==> src/rtl/add_pkg.sv <==
// Shared constants and helpers for the multi-word beat adder.
package add_pkg;

    localparam int DEF_WIDTH     = 8;
    localparam int DEF_MAX_BEATS = 16;
    localparam int DEF_IDX_W     = $clog2(DEF_MAX_BEATS);

    // Two's-complement overflow: operands agree in sign, and the result disagrees with them.
    function automatic logic signed_ovf(input logic a_msb, input logic b_msb, input logic s_msb);
        return (a_msb == b_msb) && (s_msb != a_msb);
    endfunction

endpackage

==> src/rtl/full_adder.sv <==
// One-bit full adder cell used to build the ripple chain.
module full_adder (
    input  logic a,
    input  logic b,
    input  logic cin,
    output logic s,
    output logic cout
);

    assign s    = a ^ b ^ cin;
    assign cout = (a & b) | (cin & (a ^ b));

endmodule

==> src/rtl/ripple_adder.sv <==
// WIDTH-bit ripple-carry adder built from a chain of full_adder cells.
module ripple_adder
    import add_pkg::*;
#(
    parameter int WIDTH = DEF_WIDTH
) (
    input  logic [WIDTH-1:0] a,
    input  logic [WIDTH-1:0] b,
    input  logic             cin,
    output logic [WIDTH-1:0] sum,
    output logic             cout
);

    logic [WIDTH:0] c;

    assign c[0] = cin;
    assign cout = c[WIDTH];

    for (genvar i = 0; i < WIDTH; i++) begin : g_cell
        full_adder u_fa (
            .a    (a[i]),
            .b    (b[i]),
            .cin  (c[i]),
            .s    (sum[i]),
            .cout (c[i+1])
        );
    end

endmodule

==> src/rtl/multiword_add_seq.sv <==
// Beat sequencer: chains carries across WIDTH-bit operand beats (LSW first) through one
// ripple adder and presents each registered sum beat on a valid/ready output.
module multiword_add_seq
    import add_pkg::*;
#(
    parameter int WIDTH     = DEF_WIDTH,
    parameter int MAX_BEATS = DEF_MAX_BEATS
) (
    input  logic                         clk,
    input  logic                         reset,
    input  logic                         in_valid,
    output logic                         in_ready,
    input  logic [WIDTH-1:0]             in_a,
    input  logic [WIDTH-1:0]             in_b,
    input  logic                         in_last,
    output logic                         out_valid,
    input  logic                         out_ready,
    output logic [WIDTH-1:0]             out_sum,
    output logic [$clog2(MAX_BEATS)-1:0] out_idx,
    output logic                         out_last,
    output logic                         out_carry,
    output logic                         out_ovf,
    output logic                         out_err
);

    localparam int IDX_W = $clog2(MAX_BEATS);

    logic             carry_q;
    logic [IDX_W-1:0] cnt;

    logic [WIDTH-1:0] s;
    logic             c;
    logic             accept;
    logic             at_limit;
    logic             last_eff;

    ripple_adder #(.WIDTH(WIDTH)) u_adder (
        .a    (in_a),
        .b    (in_b),
        .cin  (carry_q),
        .sum  (s),
        .cout (c)
    );

    // The output register is the only buffer, so a beat can enter whenever it is empty or draining.
    assign in_ready = !out_valid || out_ready;
    assign accept   = in_valid && in_ready;
    assign at_limit = (cnt == IDX_W'(MAX_BEATS - 1));
    assign last_eff = in_last || at_limit;

    always_ff @(posedge clk) begin
        if (reset) begin
            out_valid <= 1'b0;
            out_sum   <= '0;
            out_idx   <= '0;
            out_last  <= 1'b0;
            out_carry <= 1'b0;
            out_ovf   <= 1'b0;
            out_err   <= 1'b0;
            carry_q   <= 1'b0;
            cnt       <= '0;
        end else if (accept) begin
            out_valid <= 1'b1;
            out_sum   <= s;
            out_idx   <= cnt;
            out_last  <= last_eff;
            out_carry <= last_eff && c;
            out_ovf   <= last_eff && signed_ovf(in_a[WIDTH-1], in_b[WIDTH-1], s[WIDTH-1]);
            out_err   <= at_limit && !in_last;
            if (last_eff) begin
                carry_q <= 1'b0;
                cnt     <= '0;
            end else begin
                carry_q <= c;
                cnt     <= cnt + 1'b1;
            end
        end else if (out_ready) begin
            out_valid <= 1'b0;
        end
    end

endmodule
==> config.mk <==
export PLATFORM = asap7
export DESIGN_NAME = multiword_add_seq
export DESIGN_NICKNAME = d
export VERILOG_FILES = /design/src/rtl/add_pkg.sv /design/src/rtl/full_adder.sv /design/src/rtl/ripple_adder.sv /design/src/rtl/multiword_add_seq.sv
export SDC_FILE = /design/constraint.sdc
export NUM_CORES = 1
export LEC_CHECK = 0
export BUFFER_PORTS_ARGS = -buffer_cell BUFx2_ASAP7_75t_R
export CORE_ASPECT_RATIO = 0.7
export CORE_MARGIN = 2.5
export CORE_UTILIZATION = 48
export CORNER = BC
export CTS_BUF_LIST = BUFx2_ASAP7_75t_R
export CTS_CLUSTER_DIAMETER = 15
export DETAILED_ROUTE_END_ITERATION = 7
export GPL_TIMING_DRIVEN = 0
export PLACE_DENSITY = 0.85
export SETUP_SLACK_MARGIN = 5.0
export SLEW_MARGIN = 10
export SYNTH_ARGS = -nofsm -noshare
export SYNTH_HDL_FRONTEND = slang
export SYNTH_SLANG_ARGS = --single-unit
==> constraint.sdc <==
# times in ps, capacitances in fF
create_clock -name clk -period 310 [get_ports clk]
set_input_delay 31 -clock clk [delete_from_list [all_inputs] [get_ports clk]]
set_output_delay 31 -clock clk [all_outputs]
set_load 2 [all_outputs]
==> impl_metrics.py, run 1 <==
metrics = {
    "sta": {
        "fin_ws_ps": -27.5,
        "tightest_slew_ps": 49.1,
        "slew_violations": 0,
        "rsz0062_at_grt": "true",
        "clock_skew_ps": 2.66,
        "hold_viol": 0,
        "fin_crit_sh_pct": 109,
        "clock.fmax_mhz": 2960,
        "period_minus_slack_ps": 338,
        "hold_slack_ps": 4.17,
        "slew_headroom_pct": 84.7,
        "setup_viol": 4,
        "setup-tns-final_ps": -62.9,
    },
    "place": {
        "portBuffers": 38,
        "placed_cells": 195,
        "placed_area_um2": 19.3,
        "pre_cts_slack_ps": -33.0,
        "hpwl_um": 308,
        "gp_congestion": 0.521,
    },
    "yosys": {
        "syn-instance-count": 125,
        "avgSynthCellArea_um2": 0.125,
        "synthAdderAreaFrac_pct": 10.4,
        "yosys.area_share.simple_pct": 15.7,
        "ys_ff_latch": 22,
        "synth-compound-area-share_pct": 21.4,
        "synth_comb_area_leader": "compound AO/OA/AOI/OAI gates",
        "synthXorXnorAreaFrac_pct": 0,
        "async_flop_share_pct": 0,
        "ys.flop_type": "DFFHQNx1",
        "yosysWarnings": 1,
        "yosysSeqAreaShare_pct": 41.0,
        "netlist_area_um2": 15.6,
        "syn_nets": 154,
        "synthDistinctLibCells": 21,
    },
    "finish": {
        "post-route-util_pct": 68.3,
        "antenna_cells": 0,
        "areaGrowthSynthToFinish_pct": 27.2,
        "design_area_um2": 19.9,
        "layoutNonFillerInstCount": 202,
        "drive_gt1_share_pct": 43.5,
        "nets": 200,
    },
    "floorplan": {
        "core_area_um2": 29.2,
        "io_pins": 39,
        "rows": 16,
        "die_w_um": 11.8,
        "die_y_um": 9.78,
        "initial_core_util_pct": 53.6,
        "dieArea_um2": 116,
    },
    "clock_tree": {
        "clk_pin_slew_ps": 28,
        "cts.path.max_buffers": 2,
        "cts_max_level": 1,
        "cts_hold_buf": 0,
        "cts_root_buf": "BUFx2",
        "insertion_delay_ps": 36,
        "cts_sinks": 22,
        "cts_made_buffers": 3,
        "tritoncts": "done",
    },
    "grt": {
        "grt_max_degree": 13,
        "grt.total_usage_pct": 3.84,
        "grt_pass1_wl_um": 560,
        "grt_overflow": 0,
        "grt_pass1_vias": 1193,
    },
    "pwr": {
        "p_comb_share_pct": 28.0,
        "clockPowerShare_pct": 20.8,
        "p_sw_mw": 0.0706,
        "ir_drop_v": 0.00282,
        "p_int_mw": 0.161,
        "sw_frac_of_total_pct": 30.5,
        "power_density_nw_per_um2": 11600,
        "p_seq_share_pct": 51.2,
        "totalPowerFinal_mw": 0.232,
        "leakage_nw": 11.8,
    },
    "detailed_routing": {
        "drc": 0,
        "via_count": 1175,
        "vias_per_cell": 5.82,
        "wl_um": 360,
        "dr.pass1.iters": 2,
        "detail-route-antenna-nets": 0,
        "drtIter0Drc": 26,
        "wire_per_inst_um": 1.78,
    },
    "worst_setup_path": {
        "path_class": "reg -> reg",
        "crit_fanout": 2,
        "end_kind": "flop",
        "crit_arrival_ps": 366,
        "required_ps": 338,
        "critPathLaunchType": "flop",
    },
    "job": {
        "cap_violations": 0,
    },
    "outcome": {
        "violations": "setup timing",
        "outcome": "finished with violations",
    },
    "worst_hold_path": {
        "hold_class": "in -> reg",
    },
}
## area by class of cell
type	instances	area (um2)
fill	176	9.26
multi-input combinational	66	7.44
sequential	22	6.42
timing repair buffer	41	3.03
inverter	33	1.46
tap	32	0.933
buffer	4	0.350
clock buffer	3	0.219
clock inverter	1	0.0583
## routing by layer
| layer | GRT usage [%] | routed length [um] |
|---|---|---|
| M7 | 0 | 0 |
| M6 | 0 | 0 |
| M5 | 1.50 | 22 |
| M4 | 4.02 | 64 |
| M3 | 6.71 | 147 |
| M2 | 6.92 | 125 |
## cells in the mapped netlist, types with 2 or more instances
master | instances | area share, %
AND4x1 | 2 | 1.3
BUFx2 | 2 | 0.93
NAND2x1 | 13 | 7.3
AND2x2 | 3 | 1.7
OR4x1 | 2 | 1.3
OA211x2 | 14 | 10
NOR2x1 | 2 | 1.1
OA21x2 | 6 | 3.9
AOI21x1 | 2 | 1.5
AND3x1 | 2 | 1.1
AO21x1 | 7 | 3.9
INVx1 | 33 | 9.2
DFFHQNx1 | 22 | 41
FAx1 | 8 | 10
## power by group through the flow
stage	Sequential, mW	Combinational [mW]	Clock, mW
final	0.119	0.0648	0.0483
after global routing	0.119	0.0684	0.0510
after CTS	0.119	0.0654	0.0479
after detailed placement	0.123	0.0641	0
after global placement	0.123	0.0629	0
after floorplan	0.122	0.0431	0
## repair_timing
item,4_1_cts,5_1_grt
gates resized for setup,1,0
pin swaps,2,2
endpoints found under the setup margin,4,5
setup buffers,2,1
## sequential cells by signal (all words and copies together) (netlist names)
| register | flops |
|---|---|
| carry_q | 1 |
| out_last | 1 |
| out_valid | 1 |
| out_idx | 4 |
| out_sum | 8 |
| out_carry | 1 |
| out_err | 1 |
| cnt | 4 |
| out_ovf | 1 |
## logic make-up (layout without fill, tap and decap cells)
family	after synthesis	after routing
compound gates	31	31
buf+inv	37	82
flops	22	22
fa+ha+maj	8	8
simple gates	27	27
## layout by cell type, fill, tap and decap left out, drive strengths merged
| cell type | instances |
|---|---|
| OR3 | 1 |
| DFFHQN | 22 |
| FA | 8 |
| BUF | 48 |
| OA21 | 6 |
| OAI21 | 1 |
| AND3 | 2 |
| NAND2 | 13 |
| NOR2 | 2 |
| AO21 | 7 |
| OR5 | 1 |
| AOI21 | 2 |
| AO221 | 1 |
| OR2 | 1 |
| INV | 34 |
| AND4 | 2 |
| OR4 | 2 |
| OA211 | 14 |
| AND2 | 3 |
## critical path, stage by stage, from the launching register on
cell,delay (ps)
DFFHQNx1,42
INVx2,8
FAx1,15
INVx1,12
FAx1,17
INVx1,12
FAx1,17
INVx1,12
FAx1,17
INVx1,12
FAx1,17
INVx1,12
FAx1,17
INVx1,12
FAx1,20
INVx1,15
FAx1,37
NAND2x1,13
OA211x2,20
## path summary, 6_finish.rpt
kind | startpoint | to | slack, ps | cells after the start
worst min register to register | out_err | out_err | 50 | 2
worst max-delay path | carry_q | out_sum[7] | -28 | 18
worst min-delay path | reset | cnt[2] | 4 | 2
worst max register to register | carry_q | out_sum[7] | -28 | 18
No activity file was read; power rests on OpenSTA's default activity.
==> run 2, diff against run 1 <==
HOLD_SLACK_MARGIN = 8.0   (was unset)
PLACE_DENSITY = unset   (was 0.85)
PLACE_DENSITY_LB_ADDON = 0.3   (was unset)
==> impl_metrics.py, run 2 (same netlist as run 1, synthesis figures left out) <==
metrics = {
    "clock_tree": {
        "clk_pin_slew_ps": 28,
        "cts_made_buffers": 3,
        "cts.path.max_buffers": 2,
        "cts_max_level": 1,
        "cts_setup_buffers": 0,
        "tritoncts": "done",
        "insertion_delay_ps": 36,
        "cts_sinks": 22,
        "cts_root_buf": "BUFx2",
    },
    "job": {
        "cap_violations": 0,
    },
    "pwr": {
        "ir_drop_v": 0.00295,
        "power_density_nw_per_um2": 11700,
        "totalPowerFinal_mw": 0.231,
        "leakage_nw": 11.7,
    },
    "detailed_routing": {
        "detail-route-antenna-nets": 0,
        "drc": 0,
        "dr.pass1.iters": 4,
        "wl_um": 355,
        "m3_length_um": 147,
        "via_count": 1228,
        "drt-m2-wl_um": 124,
        "vias_per_cell": 6.11,
        "wl_m4_um": 46,
        "drtIter0Drc": 28,
        "wire_per_inst_um": 1.77,
    },
    "place": {
        "gp_congestion": 0.515,
        "hpwl_um": 304,
        "placed_cells": 195,
        "placed_area_um2": 19.3,
        "portBuffers": 38,
    },
    "worst_setup_path": {
        "r2r_end": "out_sum[7]",
        "required_ps": 339,
        "critPathLaunchType": "flop",
        "crit_top_cell": "FAx1",
        "worst-path-buf-inv": 8,
        "r2r_slack_ps": -25,
        "crit_path_max_incr_delay_ps": 42,
        "crit_fanout": 2,
        "path_class": "reg -> reg",
        "path_cells": "INVx2 > FAx1 > INVx1 > FAx1 > INVx1 > FAx1 > INVx1 > FAx1 > INVx1 > FAx1 > INVx1 > FAx1 > INVx1 > FAx1 > INVx1 > FAx1 > NAND2x1 > OA211x2",
        "worst-path-stages": 18,
        "timing.rr.start": "carry_q",
        "cp_top_family": "adder cells",
        "crit_arrival_ps": 363,
        "end_kind": "flop",
        "r2r_cells": 18,
        "slowest_stage": "DFFHQNx1",
    },
    "sta": {
        "slew_violations": 0,
        "fin_ws_ps": -24.8,
        "clock_skew_ps": 2.82,
        "fin_crit_sh_pct": 108,
        "tightest_slew_ps": 47.9,
        "hold_viol": 0,
        "setup_viol": 4,
        "rsz0062_at_grt": "true",
        "clock.fmax_mhz": 2990,
        "period_minus_slack_ps": 335,
        "slew_headroom_pct": 85.0,
    },
    "outcome": {
        "violations": "setup timing",
        "outcome": "finished with violations",
    },
    "worst_hold_path": {
        "hold-path-endpoint": "cnt[2]",
        "min_from": "reset",
        "hold_path_depth": 3,
        "hold_class": "in -> reg",
    },
    "finish": {
        "nets": 199,
        "largest_register_ffs": 8,
        "antenna_cells": 0,
        "reg.largest.list": "out_sum x8, cnt x4, out_idx x4",
        "areaGrowthSynthToFinish_pct": 26.5,
        "top_register": "out_sum",
        "final_cell_mix": "45 x BUFx2, 32 x INVx1, 22 x DFFHQNx1",
        "final_common_cell": "BUFx2",
        "drive_gt1_share_pct": 43.2,
        "design_area_um2": 19.8,
        "layoutNonFillerInstCount": 201,
    },
    "floorplan": {
        "dieArea_um2": 116,
        "core_area_um2": 29.2,
        "die_y_um": 9.78,
        "die_w_um": 11.8,
        "io_pins": 39,
        "initial_core_util_pct": 53.6,
        "rows": 16,
    },
    "grt": {
        "grt.total_usage_pct": 3.83,
        "grt_overflow": 0,
        "grt_pass1_wl_um": 556,
        "grt_pass1_vias": 1155,
        "grt_max_degree": 13,
    },
}
==> run 2: worst reg2reg max path, delay by kind of cell, from the launching register on <==
family,cells,stage delay (ps)
fa+ha+maj,8,156
buf+inv,8,98
flops,1,42
compound gates,1,20
simple gates,1,11
==> run 2: how the worst max path moves through the flow <==
stage	start	slack [ps]	to
floorplan	carry_q	-14	out_sum[7]
global route	carry_q	-43	out_sum[7]
global placement	in_b[0]	-26	out_sum[7]
finish	carry_q	-25	out_sum[7]
CTS	carry_q	-27	out_sum[7]
detailed placement	in_b[0]	-30	out_sum[7]
==> run 2: layout make-up <==
| cell class | instances | area, um2 |
|---|---|---|
| clock inverter | 1 | 0.0583 |
| clock buffer | 3 | 0.219 |
| fill | 166 | 9.37 |
| multi-input combinational | 66 | 7.44 |
| buffer | 4 | 0.350 |
| tap | 32 | 0.933 |
| timing repair buffer | 40 | 2.92 |
| inverter | 33 | 1.46 |
| sequential | 22 | 6.42 |
==> run 2: metrics by stage <==
step	hold slack (ps)	worst slack [ps]	setup TNS [ps]	utilization, %
5_1_grt	15.0	-43.3	-120	67.9
3_5_place_dp	44.5	-29.7	-70.1	66.4
2_1_floorplan	25.7	-13.6	-13.6	-
3_3_place_gp	44.6	-26.0	-56.0	66.4
4_1_cts	14.4	-27.3	-55.1	67.9
6_report	14.5	-24.8	-48.8	67.9
==> run 2: power breakdown <==
group / internal [mW] / leakage, nW / switching (mW) / total [mW]
clock network: 0.0144 / 0.163 / 0.0343 / 0.0487
logic: 0.0306 / 7.94 / 0.0333 / 0.0640
registers: 0.115 / 3.56 / 0.00319 / 0.119
total: 0.160 / 11.7 / 0.0708 / 0.231
==> run 2: what timing repair did <==
item / CTS / global route
gates resized for setup: 1 / 0
endpoints found under the hold margin: 3 / 0
pin swaps: 1 / 5
hold buffers: 2 / 0
setup endpoints to repair: 4 / 5
==> run 2: routing by layer <==
| layer | share of wire, % | vias up | global-route usage (%) |
|---|---|---|---|
| M1 | - | 470 | - |
| M2 | 35 | 644 | 7.16 |
| M3 | 41 | 82 | 6.45 |
| M4 | 13 | 32 | 2.87 |
| M5 | 10 | 0 | 2.68 |
| M6 | 0 | 0 | 0 |
| M7 | 0 | - | 0 |
==> run 3, diff against run 2 <==
CORE_MARGIN = 0.5   (was 2.5)
==> impl_metrics.py, run 3 (same netlist as run 1, synthesis figures left out) <==
metrics = {
    "outcome": {
        "outcome": "finished with violations",
        "violations": "setup timing",
    },
    "detailed_routing": {
        "wire_per_inst_um": 1.36,
        "wl_um": 278,
        "vias_per_cell": 5.80,
        "drc": 0,
        "via_count": 1188,
        "detail-route-antenna-nets": 0,
        "m3_length_um": 134,
        "dr.pass1.iters": 2,
        "drt-m2-wl_um": 100,
        "wl_m4_um": 25,
        "drtIter0Drc": 28,
    },
    "sta": {
        "fin_crit_sh_pct": 108,
        "setup_viol": 4,
        "hold_slack_ps": 8.69,
        "fin_ws_ps": -26.3,
        "period_minus_slack_ps": 336,
        "rsz0062_at_grt": "true",
        "tightest_slew_ps": 48.6,
        "slew_violations": 0,
        "setup-tns-final_ps": -60.6,
        "slew_headroom_pct": 84.8,
        "clock_skew_ps": 3.15,
        "clock.fmax_mhz": 2970,
        "hold_viol": 0,
    },
    "worst_setup_path": {
        "required_ps": 338,
        "path_cells": "INVx2 > FAx1 > INVx1 > FAx1 > INVx1 > FAx1 > INVx1 > FAx1 > INVx1 > FAx1 > INVx1 > FAx1 > INVx1 > FAx1 > INVx1 > FAx1 > NAND2x1 > OA211x2",
        "timing.rr.start": "carry_q",
        "path_class": "reg -> reg",
        "end_kind": "flop",
        "critPathLaunchType": "flop",
        "startpoint": "carry_q",
        "crit_path_max_incr_delay_ps": 42,
        "crit_fanout": 2,
        "slowest_stage": "DFFHQNx1",
        "worst-path-buf-inv": 8,
        "crit_arrival_ps": 365,
        "crit_top_cell": "FAx1",
        "cp_top_family": "adder cells",
    },
    "floorplan": {
        "die_y_um": 5.78,
        "die_w_um": 7.82,
        "dieArea_um2": 45.2,
        "io_pins": 39,
        "initial_core_util_pct": 50.5,
        "core_area_um2": 31.0,
        "rows": 17,
    },
    "grt": {
        "grt_pass1_wl_um": 473,
        "grt_max_degree": 13,
        "grt_overflow": 0,
        "grt_pass1_vias": 1216,
        "grt.total_usage_pct": 8.38,
        "grtUsagem4_pct": 3.07,
        "grt_use_m2_pct": 18.4,
        "grt_util_m3_pct": 16.0,
        "gr-max-usage-layer": "M2",
    },
    "finish": {
        "seqCellArea_um2": 6.42,
        "post-route-util_pct": 64.7,
        "final_common_cell": "BUFx2",
        "reg.largest.list": "out_sum x8, cnt x4, out_idx x4",
        "design_area_um2": 20.0,
        "top_register": "out_sum",
        "areaGrowthSynthToFinish_pct": 28.1,
        "largest_register_ffs": 8,
        "layoutNonFillerInstCount": 205,
        "fillers": 166,
        "nets": 201,
        "multi_input_area_um2": 7.44,
        "drive_gt1_share_pct": 43.9,
        "antenna_cells": 0,
        "final_cell_mix": "44 x BUFx2, 32 x INVx1, 22 x DFFHQNx1",
    },
    "clock_tree": {
        "insertion_delay_ps": 35,
        "cts_max_level": 1,
        "cts_root_buf": "BUFx2",
        "cts.path.max_buffers": 2,
        "cts_made_buffers": 3,
        "cts_sinks": 22,
        "tritoncts": "done",
        "clk_pin_slew_ps": 28,
    },
    "job": {
        "cap_violations": 0,
    },
    "pwr": {
        "totalPowerFinal_mw": 0.232,
        "power_density_nw_per_um2": 11600,
        "ir_drop_v": 0.00265,
        "leakage_nw": 11.8,
    },
    "worst_hold_path": {
        "hold_class": "in -> reg",
        "min_from": "in_valid",
    },
    "place": {
        "hpwl_um": 222,
        "gp_congestion": 0.473,
        "pre_cts_slack_ps": -29.1,
        "placed_cells": 197,
        "portBuffers": 38,
        "placed_area_um2": 19.4,
    },
}
==> run 3: final cells by class <==
| class | count | area share (%) |
|---|---|---|
| multi-input combinational | 66 | 37.1 |
| sequential | 22 | 32.0 |
| timing repair buffer | 42 | 15.5 |
| inverter | 33 | 7.28 |
| tap | 34 | 4.95 |
| buffer | 4 | 1.75 |
| clock buffer | 3 | 1.09 |
| clock inverter | 1 | 0.291 |
==> run 3: layer usage <==
| layer | up-vias | share of wire (%) |
|---|---|---|
| M1 | 474 | - |
| M2 | 615 | 36 |
| M3 | 74 | 48 |
| M4 | 25 | 9.0 |
| M5 | 0 | 5.8 |
| M6 | 0 | 0 |
| M7 | - | 0 |
==> run 3: power breakdown <==
part,total (mW),internal (mW),switching [mW]
Combinational,0.0653,0.0319,0.0334
Clock,0.0481,0.0144,0.0337
Sequential,0.119,0.115,0.00314
Total,0.232,0.162,0.0703
==> run 3: path summary, 6_finish.rpt <==
check	end	slack, ps	cells past startpoint
hold / removal	out_valid	9	3
hold reg to reg	out_err	50	2
setup / recovery	out_sum[7]	-26	18
setup reg to reg	out_sum[7]	-26	18
==> run 3: worst register-to-register path, stage by stage (launching register included) <==
cell and delay, ps:
DFFHQNx1 42, INVx2 8, FAx1 15, INVx1 12, FAx1 17, INVx1 12
FAx1 17, INVx1 12, FAx1 16, INVx1 12, FAx1 17, INVx1 12
FAx1 17, INVx1 13, FAx1 21, INVx1 16, FAx1 36, NAND2x1 14
OA211x2 20
==> run 3: what timing repair did <==
action                                 4_1_cts  5_1_grt
pin swaps                                    2        3
setup endpoints to repair                    4        5
endpoints found under the hold margin        3        0
setup buffers                                2        1
hold buffers                                 1        0
resized for setup                            1        0
